**config.mk**
```make
export PLATFORM = asap7
export DESIGN_NAME = uart_tx_stream
export DESIGN_NICKNAME = d
export VERILOG_FILES = /design/src/rtl/uart_pkg.sv /design/src/rtl/uart_tx_fifo.sv /design/src/rtl/uart_tx_stream.sv
export SDC_FILE = /design/constraint.sdc
export NUM_CORES = 1
export LEC_CHECK = 0
export BUFFER_PORTS_ARGS = -buffer_cell BUFx2_ASAP7_75t_R
export CAP_MARGIN = 25
export CELL_PAD_IN_SITES_DETAIL_PLACEMENT = 0
export CELL_PAD_IN_SITES_GLOBAL_PLACEMENT = 1
export CORE_UTILIZATION = 25
export CORNER = TC
export CTS_CLUSTER_DIAMETER = 30
export DETAILED_ROUTE_END_ITERATION = 10
export MAX_ROUTING_LAYER = M5
export PLACE_DENSITY = 0.52
export SYNTH_ARGS = -nofsm -noshare
export SYNTH_HDL_FRONTEND = slang
export SYNTH_HIERARCHICAL = 1
export SYNTH_MINIMUM_KEEP_SIZE = 0
export SYNTH_SLANG_ARGS = --single-unit
```
**constraint.sdc**
```tcl
# times in ps, capacitances in fF
create_clock -name CLK -period 1142 [get_ports CLK]
set_clock_uncertainty 5 [all_clocks]
set_input_delay 114.2 -clock CLK [delete_from_list [all_inputs] [get_ports CLK]]
set_output_delay 114.2 -clock CLK [all_outputs]
set_load 1 [all_outputs]
```
**src/rtl/uart_pkg.sv**
```systemverilog
// Purpose: shared types and constants for the streaming UART transmitter.
// Latency: n/a (declarations only).
// Backpressure: n/a.
package uart_pkg;

  typedef enum logic [2:0] {
    ST_IDLE,
    ST_START,
    ST_DATA,
    ST_PARITY,
    ST_STOP
  } uart_tx_state_t;

  localparam logic PAR_EVEN = 1'b0;
  localparam logic PAR_ODD  = 1'b1;

  localparam logic STOP_ONE = 1'b0;
  localparam logic STOP_TWO = 1'b1;

  // Parity bit from the XOR-reduction of the data word and the parity type.
  function automatic logic parity_bit(input logic data_xor, input logic typ);
    logic r;
    case (typ)
      PAR_EVEN: r = data_xor;
      PAR_ODD:  r = ~data_xor;
      default:  r = data_xor;
    endcase
    return r;
  endfunction

endpackage

```
**src/rtl/uart_tx_fifo.sv**
```systemverilog
// Purpose: generic synchronous FIFO; pointers carry one extra wrap bit for full/empty.
// Latency: a pushed word is visible at head_data one cycle after the push edge (no bypass).
// Backpressure: caller must not push when full nor pop when empty.
//
// Ports: CLK/RST clock and async active-low reset; push/push_data write side;
// pop/head_data read side; level = words held; full/empty status.
module uart_tx_fifo #(
  parameter int DATA_WIDTH = 8,
  parameter int FIFO_DEPTH = 4
) (
  input  logic                          CLK,
  input  logic                          RST,
  input  logic                          push,
  input  logic [DATA_WIDTH-1:0]         push_data,
  input  logic                          pop,
  output logic [DATA_WIDTH-1:0]         head_data,
  output logic [$clog2(FIFO_DEPTH):0]   level,
  output logic                          full,
  output logic                          empty
);

  localparam int AW = $clog2(FIFO_DEPTH);

  logic [AW:0]           wr_ptr;
  logic [AW:0]           rd_ptr;
  logic [DATA_WIDTH-1:0] mem [FIFO_DEPTH];

  always_ff @(posedge CLK or negedge RST) begin
    if (!RST) begin
      wr_ptr <= '0;
      rd_ptr <= '0;
    end else begin
      if (push) wr_ptr <= wr_ptr + 1'b1;
      if (pop)  rd_ptr <= rd_ptr + 1'b1;
    end
  end

  // Storage needs no reset: contents are only ever read between the pointers.
  always_ff @(posedge CLK) begin
    if (push) mem[wr_ptr[AW-1:0]] <= push_data;
  end

  assign head_data = mem[rd_ptr[AW-1:0]];
  assign level     = wr_ptr - rd_ptr;
  assign empty     = (wr_ptr == rd_ptr);
  // Same slot index but different lap bit means the writer is a full lap ahead.
  assign full      = (wr_ptr[AW] != rd_ptr[AW]) && (wr_ptr[AW-1:0] == rd_ptr[AW-1:0]);

endmodule

```
**src/rtl/uart_tx_stream.sv**
```systemverilog
// Purpose: UART transmitter with baud divider, TX FIFO, optional parity, 1/2 stop bits.
// Latency: word accepted at edge N into an idle empty block -> start bit driven after edge N+1.
// Backpressure: in_ready low while the FIFO is full (even in a pop cycle); frames run back-to-back.
//
// Ports: CLK/RST clock and async active-low reset; baud_div cycles per bit (0 acts as 1);
// in_data/in_valid/in_ready word input; par_en/par_typ/stop2 frame format, sampled at frame start;
// tx_out registered serial line (idle high); busy frame active or FIFO non-empty; fifo_level.
module uart_tx_stream #(
  parameter int DATA_WIDTH = 8,
  parameter int FIFO_DEPTH = 4,
  parameter int DIV_WIDTH  = 16
) (
  input  logic                          CLK,
  input  logic                          RST,
  input  logic [DIV_WIDTH-1:0]          baud_div,
  input  logic [DATA_WIDTH-1:0]         in_data,
  input  logic                          in_valid,
  output logic                          in_ready,
  input  logic                          par_en,
  input  logic                          par_typ,
  input  logic                          stop2,
  output logic                          tx_out,
  output logic                          busy,
  output logic [$clog2(FIFO_DEPTH):0]   fifo_level
);

  import uart_pkg::*;

  localparam int CW = $clog2(DATA_WIDTH);
  localparam logic [CW-1:0] LAST_BIT = CW'(DATA_WIDTH - 1);

  uart_tx_state_t        state, state_n;
  logic [DIV_WIDTH-1:0]  div_l;
  logic [DIV_WIDTH-1:0]  div_cnt, div_cnt_n;
  logic [DIV_WIDTH-1:0]  div_eff;
  logic [CW-1:0]         bit_cnt, bit_cnt_n;
  logic [DATA_WIDTH-1:0] shreg, shreg_n;
  logic                  par_bit;
  logic                  par_en_l;
  logic                  stop2_l;
  logic                  tx_q, tx_n;
  logic                  load;
  logic                  bit_done;

  logic                  fifo_push;
  logic [DATA_WIDTH-1:0] fifo_head;
  logic                  fifo_full;
  logic                  fifo_empty;

  assign in_ready  = !fifo_full;
  assign fifo_push = in_valid && in_ready;

  uart_tx_fifo #(
    .DATA_WIDTH (DATA_WIDTH),
    .FIFO_DEPTH (FIFO_DEPTH)
  ) u_fifo (
    .CLK       (CLK),
    .RST       (RST),
    .push      (fifo_push),
    .push_data (in_data),
    .pop       (load),
    .head_data (fifo_head),
    .level     (fifo_level),
    .full      (fifo_full),
    .empty     (fifo_empty)
  );

  assign div_eff  = (div_l == '0) ? DIV_WIDTH'(1) : div_l;
  assign bit_done = (div_cnt == div_eff - DIV_WIDTH'(1));

  // tx_n is the line value for the state being entered, so tx_out is a flop
  // yet changes on the same edge as the state.
  always_comb begin
    state_n   = state;
    div_cnt_n = bit_done ? '0 : div_cnt + DIV_WIDTH'(1);
    bit_cnt_n = bit_cnt;
    shreg_n   = shreg;
    tx_n      = tx_q;
    load      = 1'b0;

    case (state)
      ST_IDLE: begin
        div_cnt_n = '0;
        tx_n      = 1'b1;
        if (!fifo_empty) begin
          load    = 1'b1;
          state_n = ST_START;
          tx_n    = 1'b0;
        end
      end
      ST_START: begin
        if (bit_done) begin
          state_n   = ST_DATA;
          bit_cnt_n = '0;
          tx_n      = shreg[0];
        end
      end
      ST_DATA: begin
        if (bit_done) begin
          if (bit_cnt == LAST_BIT) begin
            bit_cnt_n = '0;
            if (par_en_l) begin
              state_n = ST_PARITY;
              tx_n    = par_bit;
            end else begin
              state_n = ST_STOP;
              tx_n    = 1'b1;
            end
          end else begin
            bit_cnt_n = bit_cnt + CW'(1);
            shreg_n   = shreg >> 1;
            tx_n      = shreg[1];
          end
        end
      end
      ST_PARITY: begin
        if (bit_done) begin
          state_n   = ST_STOP;
          bit_cnt_n = '0;
          tx_n      = 1'b1;
        end
      end
      ST_STOP: begin
        if (bit_done) begin
          if ((bit_cnt == '0) && (stop2_l == STOP_TWO)) begin
            bit_cnt_n = CW'(1);
            tx_n      = 1'b1;
          end else if (!fifo_empty) begin
            // Chain straight into the next start bit with no idle cycle.
            load    = 1'b1;
            state_n = ST_START;
            tx_n    = 1'b0;
          end else begin
            state_n = ST_IDLE;
            tx_n    = 1'b1;
          end
        end
      end
      default: begin
        state_n = ST_IDLE;
        tx_n    = 1'b1;
      end
    endcase

    if (load) shreg_n = fifo_head;
  end

  always_ff @(posedge CLK or negedge RST) begin
    if (!RST) begin
      state   <= ST_IDLE;
      div_cnt <= '0;
      bit_cnt <= '0;
      shreg   <= '0;
      tx_q    <= 1'b1;
    end else begin
      state   <= state_n;
      div_cnt <= div_cnt_n;
      bit_cnt <= bit_cnt_n;
      shreg   <= shreg_n;
      tx_q    <= tx_n;
    end
  end

  // Frame format is frozen at pop so mid-frame input changes only affect the next frame.
  always_ff @(posedge CLK or negedge RST) begin
    if (!RST) begin
      div_l    <= '0;
      par_en_l <= 1'b0;
      stop2_l  <= STOP_ONE;
      par_bit  <= 1'b0;
    end else if (load) begin
      div_l    <= baud_div;
      par_en_l <= par_en;
      stop2_l  <= stop2;
      par_bit  <= parity_bit(^fifo_head, par_typ);
    end
  end

  assign tx_out = tx_q;
  assign busy   = (state != ST_IDLE) || (fifo_level != '0);

endmodule

```
# Word level (Yosys, flattened, before mapping)
# Memory sizes are Yosys's and may differ from the RTL's.
# Cells that the tools add are included.
[op_classes] muxes=39 addsub=6 reduce_logical=19 n_bitwise=2 eq_ne=19
[op_table] cell="16-bit two-way mux" count=3
[op_table] cell="3-bit two-way mux" count=13
[op_table] cell="8-bit two-way mux" count=4
[op_table] cell="2-bit != test (second input constant)" count=9
[op_table] cell="16-bit by 1-bit adder with 16-bit output (second input constant)" count=1
[op_table] cell="16-bit equality test" count=1
[op_table] cell="16-bit logical NOT" count=1
[op_table] cell="16-bit by 1-bit subtractor with 16-bit output (second input constant)" count=1
[op_table] cell="3-bit one-hot mux with 5 select lines" count=1
[op_table] cell="1-bit two-way mux" count=14
[op_table] cell="3-bit by 1-bit adder with 3-bit output (second input constant)" count=3
[op_table] cell="3-bit one-hot mux with 3 select lines" count=1
[op_table] cell="3-bit nonzero test" count=3
[op_table] cell="8-bit XOR reduction" count=1
[op_table] cell="7-bit AND reduction" count=1
[op_table] cell="3-bit by 2-bit equality test with 1-bit output (second input constant)" count=2
[op_table] cell="3-bit equality test (second input constant)" count=2
[op_table] cell="3-bit logical NOT" count=2
[op_table] cell="1-bit one-hot mux with 5 select lines" count=1
[op_table] cell="5-bit AND reduction" count=1
[op_table] cell="1-bit one-hot mux with 2 select lines" count=2
[op_table] cell="4-bit AND reduction" count=1
[op_table] cell="2-bit nonzero test" count=2
[op_table] cell="3-bit by 1-bit equality test with 1-bit output (second input constant)" count=1
[op_table] cell="11 further kinds" count=14
[word_totals] input_bits=30 output_inout_bits=6 word_cells=97 reg_bits=56 ramBits=32 n_memories=1
[memory_table] memory="u_fifo.mem" depth=4 word_bits=8 read_ports=1 rd_clocked_by_memory_dff=0 wr=1 line_no="uart_tx_fifo.sv:26" source="logic [DATA_WIDTH-1:0] mem [FIFO_DEPTH];"

# Longest topological paths before layout
# Gate-level depths: netlist of run 1.
[depth] word_depth=8 mapped_depth=16

# Modules after synthesis
# Netlist of run 1, hierarchy kept.
[modules_own_cells] mod="uart_tx_stream" instances=1 cells_per_inst=442 area_per_inst_um2=61.965
[modules_own_cells] mod="uart_tx_fifo" instances=1 cells_per_inst=211 area_per_inst_um2=27.308

# Least setup slack after synthesis of run 1
# OpenSTA, ideal clock, no wires.
[synth_timing] path_type="reg-to-reg" from="reg div_l[4]" to="reg u_fifo.rd_ptr[2]" setup_ps=8.6 path_stages_with_launch=15 arrival_time_ps=482.3 setup_slack_ps=646.1 path_buffers=4 synth_period_minus_slack_ps=495.9 cell_sequence="DFFASRHQNx1 BUFx2 AND3x1 AND2x2 AND4x1 XNOR2x2 OR4x1 OR5x1 BUFx6f AO21x1 BUFx6f BUFx12f INVx2 AND3x1 XNOR2x2"
[synth_via] elab_chain_len=6
[synth_rtl] element="start: declaration" line_no="uart_tx_stream.sv:33" source="logic [DIV_WIDTH-1:0] div_l;"
[synth_rtl] element="start signal: assignment" line_no="uart_tx_stream.sv:172" source="div_l <= baud_div;"
[synth_rtl] element="16-bit logical NOT" line_no="uart_tx_stream.sv:68" source="assign div_eff = (div_l == '0) ? DIV_WIDTH'(1) : div_l;"
[synth_rtl] element="16-bit two-way mux *" line_no="uart_tx_stream.sv:68"
[synth_rtl] element="16-bit by 1-bit subtractor with 16-bit output *" line_no="uart_tx_stream.sv:69" source="assign bit_done = (div_cnt == div_eff - DIV_WIDTH'(1));"
[synth_rtl] element="16-bit equality test *" line_no="uart_tx_stream.sv:69"
[synth_rtl] element="1-bit two-way mux *" line_no="uart_tx_stream.sv:124" source="if (bit_done) begin"
[synth_rtl] element="1-bit one-hot mux with 2 select lines *" line_no="uart_tx_stream.sv:81" source="case (state)"
[synth_rtl] element="named net load" line_no="uart_tx_stream.sv:42" source="logic load;"
[synth_rtl] element="end signal: assignment" line_no="uart_tx_fifo.sv:34" source="if (pop) rd_ptr <= rd_ptr + 1'b1;"
[synth_rtl] element="end: declaration" line_no="uart_tx_fifo.sv:25" source="logic [AW:0] rd_ptr;"
# Mark *: on every way through the listed nets, which the timed path passes. The rest lies on a longest branch.
# A chain may end at the register's enable or synchronous reset.

# Worst setup path after layout of run 1
[layout_timing] from="reg div_l[4]" to="reg div_cnt[12]"
[layout_via] elab_chain_len=6
[layout_rtl] element="16-bit logical NOT" line_no="uart_tx_stream.sv:68"
[layout_rtl] element="16-bit two-way mux *" line_no="uart_tx_stream.sv:68"
[layout_rtl] element="16-bit by 1-bit subtractor with 16-bit output *" line_no="uart_tx_stream.sv:69"
[layout_rtl] element="16-bit equality test *" line_no="uart_tx_stream.sv:69"
[layout_rtl] element="16-bit two-way mux *" line_no="uart_tx_stream.sv:75" source="div_cnt_n = bit_done ? '0 : div_cnt + DIV_WIDTH'(1);"
[layout_rtl] element="16-bit two-way mux *" line_no="uart_tx_stream.sv:81"
[layout_rtl] element="named net div_cnt_n[12]" line_no="uart_tx_stream.sv:34" source="logic [DIV_WIDTH-1:0] div_cnt, div_cnt_n;"
[layout_rtl] element="end signal: assignment" line_no="uart_tx_stream.sv:157" source="div_cnt <= div_cnt_n;"
[layout_rtl] element="end: declaration" line_no="uart_tx_stream.sv:34"
# Marked as above.

==> run metrics, run 1 <==
status=finished, final reports clean; Mean Syn Cell Area=0.137 µm²; crit start category=flop; grt total ovfl=0; CP Cell Sequence=AND4x1 -> NAND3x2 -> AND3x2 -> AO221x1 -> OR5x1 -> NOR3x2 -> AOI21x1 -> AND3x1; most frequent cells in the layout=INVx1 (75), DFFASRHQNx1 (56), TIEHIx1 (56); final period utilization=0.498; fmax=1.76 GHz; critical path class=flop to flop; Initial Utilization=0.254; clock share of power=0.108; Post-synth ARST share=0.636; final hold vios=0; clock buffer depth=2; all-layer global routing usage=0.0713; hold_buf cts=0; Cells after Synth=653; Yosys warning total=33; sequential power share=0.316; Combinational Power Share=0.576; total number of vias=around 6000; GP Congestion=0.652; Post-CTS Setup Inserts=0; Synth Flop Type=DFFASRHQNx1; Die Area=437 µm²; Critical Path AT=612 ps; H-tree levels=3; worst hold path type=flop to flop; Worst Setup End Kind=flop; P_leak=63.4 nW; Clk Latency, worst-skew pair=67 ps; # port buffers=35; DIE HEIGHT=around 21 µm; RSZ-0062 raised after global routing=false; critical path buffer and inverter count=0; fin nets=740; worst-margin pin slew=198 ps; Worst EP required=1185 ps; Post-Route WL=1950 µm; post-route cell area=95.4 µm²; core area=351 µm²; number of detailed-route iterations in the first pass=3; internal power=0.000362 W; Filler cells=1655; share of cells above drive strength 1=0.279; Synth area leader=DFFASRHQNx1; Finished Core Util=0.272; CTS clk-pin slew, worst paths=roughly 28 ps; post-route setup TNS=0 ps; max-slew violations=0; final worst setup slack=574 ps; CP Max Fanout=17; Final HPWL DP=roughly 1400 µm; Final setup viols=0; Crit-path slowest cell=DFFASRHQNx1; # IOs=36; Post-Syn Area=about 90 µm²; post-synthesis sequential area ratio=0.342; synth unique cells=49; ANT nets after route=0; Worst slew margin=0.382; Post-DP Area=between 90 and 100 µm²; switch share=0.415; Die X=20.9 µm; Seq cells post-synth=88; Synth top area share=0.238; Rows=69; first-pass GRT wire length=just over 3000 µm; synth top area cells=DFFASRHQNx1 (24%), DFFHQNx1 (10%), AOI211x1 (5.7%); CTS root buffer=BUFx4; power density over the cells=around 6500 nW/µm²; CTS tree=built; Remaining DRCs=0; CP top delay family=simple AND/OR/NAND/NOR gates; vias per cell=6.87; area grow syn2layout=6.81%; minimum clock period=568 ps; clk sink count=88; vias in the first global route=between 5000 and 6000; TritonCTS Buffers=9; NetSw=about 0.00026 W; Iter 0 DRT Violations=127; dpl ws=580 ps; commonest non-fill, non-tap cell in the layout=INVx1; Ant. Diodes=0; post-layout total power=0.000619 W; Avg WL per Cell=approximately 2.3 µm; Post-CTS Resized=0; largest net degree at the start of global routing=57; maxcap violations=0; Max IR drop VDD=0.00158 V; delay of the slowest critical-path stage=100 ps
==> power by group through the flow <==
| stage | registers (W) | logic [W] | clock network (W) |
|---|---|---|---|
| finish | 0.000195 | 0.000356 | 0.0000669 |
| detailed placement | 0.000200 | 0.000360 | 0 |
| CTS | 0.000197 | 0.000361 | 0.0000691 |
| global placement | 0.000200 | 0.000361 | 0 |
| floorplan | 0.000172 | 0.000367 | 0 |
| global route | 0.000200 | 0.000377 | 0.0000718 |
==> cells in the mapped netlist, drive strengths merged, types with 4 or more instances <==
cell,instances
INV,79
DFFASRHQN,56
BUF,51
NAND2,49
AO21,47
OA21,35
AND3,33
DFFHQN,32
XNOR2,31
AOI211,29
AND4,26
AND2,25
AOI21,24
OR3,22
OR5,18
NOR2,17
OR4,14
OA211,10
AO31,9
XOR2,7
OAI21,6
OR2,6
AO221,5
AND5,4
NAND3,4
==> path summary, 6_finish.rpt <==
check	from	to	slack, ps	cells after the start
max in group asynchronous	RST	tx_out	976	2
setup / recovery	div_l[4]	div_cnt[12]	574	8
setup reg to reg	div_l[4]	div_cnt[12]	574	8
hold reg to reg	tx_out	tx_out	51	1
hold / removal	tx_out	tx_out	51	1
min in group asynchronous	RST	state[1]	83	2
==> stage by stage <==
stage / hold WS [ps] / cells
after detailed placement: 53.3 / 836
final: 51.4 / 852
after floorplan: 51.0 / 707
after global placement: 53.5 / 836
after CTS: 51.9 / 852
after global routing: 53.3 / 852
==> logic make-up (layout without fill, tap and decap cells) <==
| kind of cell | Yosys count | after routing | share of synthesized area |
|---|---|---|---|
| AOI/OAI and AO/OA | 175 | 175 | 0.246 |
| xor gates and xnor gates | 38 | 38 | 0.0684 |
| adders and majority gates | 1 | 1 | 0.00229 |
| buffers and inverters | 130 | 137 | 0.102 |
| DFF | 88 | 88 | 0.342 |
| other | 2 | 56 | 0.000980 |
| and+or+nand+nor | 219 | 219 | 0.238 |
==> cell type report <==
type                       count  area, µm²  area share
multi-input combinational    433       49.5       0.519
timing repair buffer          42       3.16      0.0332
tie                           56       2.45      0.0257
clock inverter                 2      0.190     0.00199
clock buffer                  14       1.92      0.0202
inverter                      79       3.53      0.0370
tap                          138       4.02      0.0422
sequential                    88       30.6       0.320
==> per-layer routing <==
metal	global-route usage	wire [µm]	vias up
M1	-	-	2335
M2	0.136	905	3318
M3	0.108	941	169
M4	0.0107	74	35
M5	0.0107	31	0
M6	-	0	0
M7	-	0	-
==> worst register-to-register path, stage by stage, from the launching register on <==
cell and delay [ps]:
DFFASRHQNx1 100, AND4x1 59, NAND3x2 56, AND3x2 50
AO221x1 32, OR5x1 52, NOR3x2 63, AOI21x1 84
AND3x1 49
==> registers in the layout (all words and copies together) (netlist names) <==
register       flops
bit_cnt            3
div_cnt           16
div_l             16
par_bit            1
par_en_l           1
shreg              8
state              3
stop2_l            1
tx_out             1
u_fifo/mem        32
u_fifo/rd_ptr      3
u_fifo/wr_ptr      3
Power figures use the tool's default switching activity.
==> inputs of run 2 (changes only) <==
==> constraint.sdc (replaced) <==
# times in ps, capacitances in fF
create_clock -name CLK -period 545 [get_ports CLK]
set_clock_uncertainty 5 [all_clocks]
set_input_delay 54.5 -clock CLK [delete_from_list [all_inputs] [get_ports CLK]]
set_output_delay 54.5 -clock CLK [all_outputs]
set_load 1 [all_outputs]
==> run 2 against run 1 <==
Compared with the run above:
- fmax increased by 14%
- critical endpoint is now state[1]
- non-clock buffer count increased by 36
- register-to-register slack got worse by 530 ps
- largest cell class unchanged
- sequential cell count unchanged
- critical path type unchanged
- sequential power increased by 93%
- largest power group unchanged
- utilization increased by 0.94 points
- critical path depth unchanged
- highest routed layer unchanged
==> run metrics, run 2 (same netlist as run 1, synthesis figures left out) <==
critical path buffer and inverter count=0 (unchanged); area grow syn2layout=10.5% (was 6.81%); Clk Latency, worst-skew pair=68 ps (was 67 ps); Avg WL per Cell=2.22 µm (was 2.29 µm); share of cells above drive strength 1=0.313 (was 0.279); post-route setup TNS=0 ps (unchanged); # port buffers=35 (unchanged); first-pass GRT wire length=3070 µm (was 3020 µm); post-route cell area=98.7 µm² (was 95.4 µm²); M3 wire length=970 µm (was 941 µm); CTS tree=built (unchanged); CTS clk-pin slew, worst paths=32 ps (was 28 ps); clock share of power=0.103 (was 0.108); NetSw=0.000553 W (was 0.000257 W); P_leak=66.4 nW (was 63.4 nW); ANT nets after route=0 (unchanged); Die X=20.9 µm (unchanged); worst-margin pin slew=141 ps (was 198 ps); DIE HEIGHT=20.9 µm (unchanged); Filler cells=1658 (was 1655); status=finished, final reports clean (unchanged); vias in the first global route=5761 (was 5433); GP Congestion=0.613 (was 0.652); CP top delay family=simple AND/OR/NAND/NOR gates (unchanged); Worst slew margin=0.558 (was 0.382); fin nets=776 (was 740); post-route M2 wirelength=889 µm (was 905 µm); Largest register FFs=32 (unchanged); Combinational Power Share=0.612 (was 0.576); Post-DP Area=94.5 µm² (was 93.2 µm²); # IOs=36 (unchanged); Worst EP required=591 ps (was 1185 ps); Initial Utilization=0.254 (unchanged); Post-Route WL=1970 µm (was 1950 µm); RSZ-0062 raised after global routing=false (unchanged); CP Max Fanout=15 (was 17); Rows=69 (unchanged); maxcap violations=0 (unchanged); sequential power share=0.285 (was 0.316); most frequent cells in the layout=INVx1 (75), BUFx2 (57), DFFASRHQNx1 (56), TIEHIx1 (56), NAND2x1 (48) (was INVx1 (75), DFFASRHQNx1 (56), TIEHIx1 (56)); switch share=0.420 (was 0.415); max-slew violations=0 (unchanged); Ant. Diodes=0 (unchanged); Final HPWL DP=1440 µm (was 1410 µm); Max IR drop VDD=0.00318 V (was 0.00158 V); Crit-path slowest cell=OR5x1 (was DFFASRHQNx1); power density over the cells=13300 nW/µm² (was 6490 nW/µm²); TritonCTS Buffers=9 (unchanged); fmax=2.01 GHz (was 1.76 GHz); Critical Path AT=544 ps (was 612 ps); CTS root buffer=BUFx4 (unchanged); worst hold path type=primary input to flop (was flop to flop); Iter 0 DRT Violations=144 (was 127); Worst Setup End Kind=flop (unchanged); final period utilization=0.913 (was 0.498); critical path class=flop to flop (unchanged); clock buffer depth=2 (unchanged); largest net degree at the start of global routing=36 (was 57); commonest non-fill, non-tap cell in the layout=INVx1 (unchanged); crit start category=flop (unchanged); Remaining DRCs=0 (unchanged); grt total ovfl=0 (unchanged); Die Area=437 µm² (unchanged); Post-CTS Resized=0 (unchanged); vias per cell=6.88 (was 6.87); core area=351 µm² (unchanged); minimum clock period=498 ps (was 568 ps); Final setup viols=0 (unchanged); delay of the slowest critical-path stage=79 ps (was 100 ps); total number of vias=6113 (was 5857); final hold vios=0 (unchanged); CP Cell Sequence=AND4x1 -> NAND3x2 -> AOI221x1 -> OR5x1 -> OR5x1 -> OR5x1 -> NAND3x1 -> AO221x2 (was AND4x1 -> NAND3x2 -> AND3x2 -> AO221x1 -> OR5x1 -> NOR3x2 -> AOI21x1 -> AND3x1); WL M4=75 µm (was 74 µm); H-tree levels=3 (unchanged); clk sink count=88 (unchanged); number of detailed-route iterations in the first pass=4 (was 3); Post-CTS Setup Inserts=0 (unchanged); Critical Path Most Common Cell=OR5x1; internal power=0.000763 W (was 0.000362 W); all-layer global routing usage=0.0721 (was 0.0713)
[run 2: cell types whose count changed in the layout (fill, tap and decap cells not counted), sizes merged]
cell and delta:
BUF +32, CKINVDC +3, INV +1
[run 2: layout make-up]
type,count,area (µm²),share of cell area
Multi-Input combinational cell,433,49.5,0.502
Sequential cell,88,30.6,0.310
Inverter,79,3.53,0.0358
Tap cell,138,4.02,0.0408
Timing Repair Buffer,78,5.99,0.0607
Tie cell,56,2.45,0.0248
Clock inverter,6,1.24,0.0126
Clock buffer,10,1.36,0.0137
[run 2: final timing paths]
path / start / depth (start not counted) / slack (ps) / endpoint
min in group asynchronous: RST / 2 / 10 / bit_cnt[1]
hold reg to reg: tx_out / 1 / 51 / tx_out
setup reg to reg: div_l[13] / 8 / 47 / state[1]
setup / recovery: div_l[13] / 8 / 47 / state[1]
max in group asynchronous: RST / 3 / 398 / tx_out
hold / removal: in_data[1] / 2 / 5 / u_fifo/mem[0][1]
[run 2: power groups by stage]
stage / registers, W / clock network (W) / logic, W
2_1_floorplan: 0.000361 / 0 / 0.000770
5_1_grt: 0.000382 / 0.000145 / 0.000851
4_1_cts: 0.000377 / 0.000140 / 0.000812
3_3_place_gp: 0.000384 / 0 / 0.000810
3_5_place_dp: 0.000384 / 0 / 0.000808
6_report: 0.000376 / 0.000135 / 0.000805
[run 2: metrics by stage]
stage | total power, W | setup slack [ps] | util | instances | hold WS [ps]
6_report | 0.00132 | 47.5 | 0.281 | 888 | 5.09
3_5_place_dp | 0.00119 | 55.6 | 0.269 | 850 | 53.7
2_1_floorplan | 0.00113 | 49.1 | - | 707 | 22.8
5_1_grt | 0.00138 | 27.2 | 0.281 | 888 | 0.541
3_3_place_gp | 0.00119 | 62.0 | 0.269 | 850 | 53.7
4_1_cts | 0.00133 | 51.3 | 0.280 | 885 | 0.172
[run 2: timing repair]
| item | 4_1_cts | 5_1_grt |
|---|---|---|
| endpoints found under the setup margin | 0 | 0 |
| hold buffers | 19 | 3 |
| endpoints found under the hold margin | 32 | 3 |
[run 2: per-layer routing]
layer,vias to the layer above,share of wire,global-route usage
M1,2405,-,-
M2,3477,0.45,0.132
M3,194,0.49,0.114
M4,37,0.038,0.0112
M5,0,0.018,0.0103
M6,0,0,-
M7,-,0,-
==> inputs of run 3 (changes only) <==
--- a/config.mk
+++ b/config.mk
@@ -9,12 +9,13 @@
 export CAP_MARGIN = 25
 export CELL_PAD_IN_SITES_DETAIL_PLACEMENT = 0
 export CELL_PAD_IN_SITES_GLOBAL_PLACEMENT = 1
-export CORE_UTILIZATION = 25
+export CORE_ASPECT_RATIO = 1.5
+export CORE_UTILIZATION = 31
 export CORNER = TC
 export CTS_CLUSTER_DIAMETER = 30
 export DETAILED_ROUTE_END_ITERATION = 10
 export MAX_ROUTING_LAYER = M5
-export PLACE_DENSITY = 0.52
+export PLACE_DENSITY = 0.6
 export SYNTH_ARGS = -nofsm -noshare
 export SYNTH_HDL_FRONTEND = slang
 export SYNTH_HIERARCHICAL = 1
==> run 3 against run 2 <==
Compared with the run above:
- via count increased by 1.7%
- combinational power about the same
- die area shrank 17%
- first-iteration DRC count is 10% lower
- total power decreased by 1.4%
- clock power shrank 16%
- hold slack better by 0.65 ps
- non-clock buffer count increased by 6
- sequential power barely moved
- largest power group unchanged
- highest routed layer unchanged
==> run metrics, run 3 (same netlist as run 1, synthesis figures left out) <==
Worst Setup SP=div_l[13] (unchanged); max-slew violations=0 (unchanged); area grow syn2layout=10.7% (was 10.5%); DIE HEIGHT=22.8 µm (was 20.9 µm); worst hold path type=primary input to asynchronous set/reset pin (was primary input to flop); Worst EP required=590 ps (was 591 ps); Clk Latency, worst-skew pair=68 ps (about the same); CP Capture Point=state[1] (unchanged); Avg WL per Cell=2.13 µm (was 2.22 µm); Worst slew margin=0.439 (was 0.558); power density over the cells=13100 nW/µm² (was 13300 nW/µm²); post-route M2 wirelength=688 µm (was 889 µm); # port buffers=35 (unchanged); Iter 0 DRT Violations=129 (was 144); Final HPWL DP=1470 µm (was 1440 µm); final hold vios=0 (unchanged); worst-margin pin slew=180 ps (was 141 ps); H-tree levels=3 (unchanged); number of detailed-route iterations in the first pass=4 (unchanged); final worst setup slack=41.0 ps (was 47.5 ps); Critical Path AT=549 ps (was 544 ps); CP Max Fanout=15 (unchanged); vias in the first global route=5919 (was 5761); Die Area=361 µm² (was 437 µm²); vias per cell=6.84 (was 6.88); share of cells above drive strength 1=0.319 (was 0.313); Initial Utilization=0.315 (was 0.254); post-route setup TNS=0 ps (unchanged); P_leak=66.5 nW (was 66.4 nW); Remaining DRCs=0 (unchanged); Critical R2R Launch=div_l[13] (unchanged); GP Congestion=0.621 (was 0.613); # IOs=36 (unchanged); Die X=15.9 µm (was 20.9 µm); Post-Route WL=1930 µm (was 1970 µm); total number of vias=6215 (was 6113); largest net degree at the start of global routing=51 (was 36); final period utilization=0.925 (was 0.913); commonest non-fill, non-tap cell in the layout=INVx1 (unchanged); R2R setup slack=41 ps (was 47 ps); grt total ovfl=0 (unchanged); maxcap violations=0 (unchanged); fin nets=782 (was 776); Post-CTS Setup Inserts=0 (unchanged); post-layout total power=0.00130 W (was 0.00132 W); reg-to-reg endpoint=state[1] (unchanged); Largest register FFs=32 (unchanged); dpl ws=54.2 ps (was 55.6 ps); Ant. Diodes=0 (unchanged); Worst Setup End Kind=flop (unchanged); minimum clock period=504 ps (was 498 ps); status=finished, final reports clean (unchanged); Final setup viols=0 (unchanged); M3 wire length=1120 µm (was 970 µm); first-pass GRT wire length=3050 µm (was 3070 µm); critical path class=flop to flop (unchanged); fmax=1.98 GHz (was 2.01 GHz); core area=284 µm² (was 351 µm²); CTS root buffer=BUFx4 (unchanged); WL M4=82 µm (was 75 µm); all-layer global routing usage=0.0873 (was 0.0721); TritonCTS Buffers=9 (unchanged); Worst R2R Path Depth=8 (unchanged); clock buffer depth=2 (unchanged); crit start category=flop (unchanged); Max IR drop VDD=0.00281 V (was 0.00318 V); RSZ-0062 raised after global routing=false (unchanged); most frequent cells in the layout=INVx1 (75), BUFx2 (61), DFFASRHQNx1 (56), TIEHIx1 (56), NAND2x1 (48) (was INVx1 (75), BUFx2 (57), DFFASRHQNx1 (56), TIEHIx1 (56), NAND2x1 (48)); ANT nets after route=0 (unchanged); clk sink count=88 (unchanged); Rows=76 (was 69); CTS tree=built (unchanged); CTS clk-pin slew, worst paths=30 ps (was 32 ps)
==> run 3: routing by layer <==
layer  GRT usage  part of all wire
M6             -                 0
M3         0.161              0.58
M4        0.0126             0.042
M7             -                 0
M5        0.0167             0.020
M2         0.129              0.36
==> run 3: report_power, final <==
| part | internal (W) | leakage (nW) | switching, W | total, W |
|---|---|---|---|---|
| sequential | 0.000311 | 16.8 | 0.0000678 | 0.000379 |
| clock | 0.0000376 | 1.91 | 0.0000759 | 0.000114 |
| combinational | 0.000398 | 47.8 | 0.000406 | 0.000805 |
| total | 0.000747 | 66.5 | 0.000550 | 0.00130 |
==> run 3: how the worst min path moves through the flow <==
stage | cells past startpoint | startpoint | endpoint | slack (ps)
2_1_floorplan | 0 | RST | tx_out | 23
5_1_grt | 2 | in_data[6] | u_fifo/mem[0][6] | 0.7
6_report | 3 | RST | div_cnt[13] | 6
3_5_place_dp | 1 | RST | div_cnt[13] | 50
3_3_place_gp | 1 | RST | div_cnt[13] | 50
4_1_cts | 2 | in_data[1] | u_fifo/mem[0][1] | 0.5
==> run 3: cell type report <==
class	instances	area (µm²)
multi-input combinational	433	49.5
sequential	88	30.6
clock buffer	9	0.919
timing repair buffer	84	6.52
clock inverter	7	0.889
tie	56	2.45
fill	1401	185
inverter	79	3.53
tap	152	4.43
==> run 3: critical path, stage by stage (launching register included) <==
cell,delay [ps]
DFFASRHQNx1,76
AND4x1,54
NAND3x2,54
AOI221x1,33
OR5x1,48
OR5x1,79
OR5x1,67
NAND3x1,28
AO221x2,33
==> run 3: per-stage QoR <==
step / hold WS (ps) / instance area [µm²] / std cells / utilization
floorplan: 22.8 / 91.6 / 707 / -
global placement: 50.0 / 95.1 / 866 / 0.335
detailed placement: 49.8 / 95.1 / 866 / 0.335
CTS: 0.464 / 98.4 / 903 / 0.347
global route: 0.744 / 98.8 / 908 / 0.348
finish: 5.74 / 98.8 / 908 / 0.348
==> run 3: repair_timing <==
item / 4_1_cts / 5_1_grt
resized for setup: 0 / 0
hold buffers: 21 / 5
hold endpoints to repair: 25 / 5
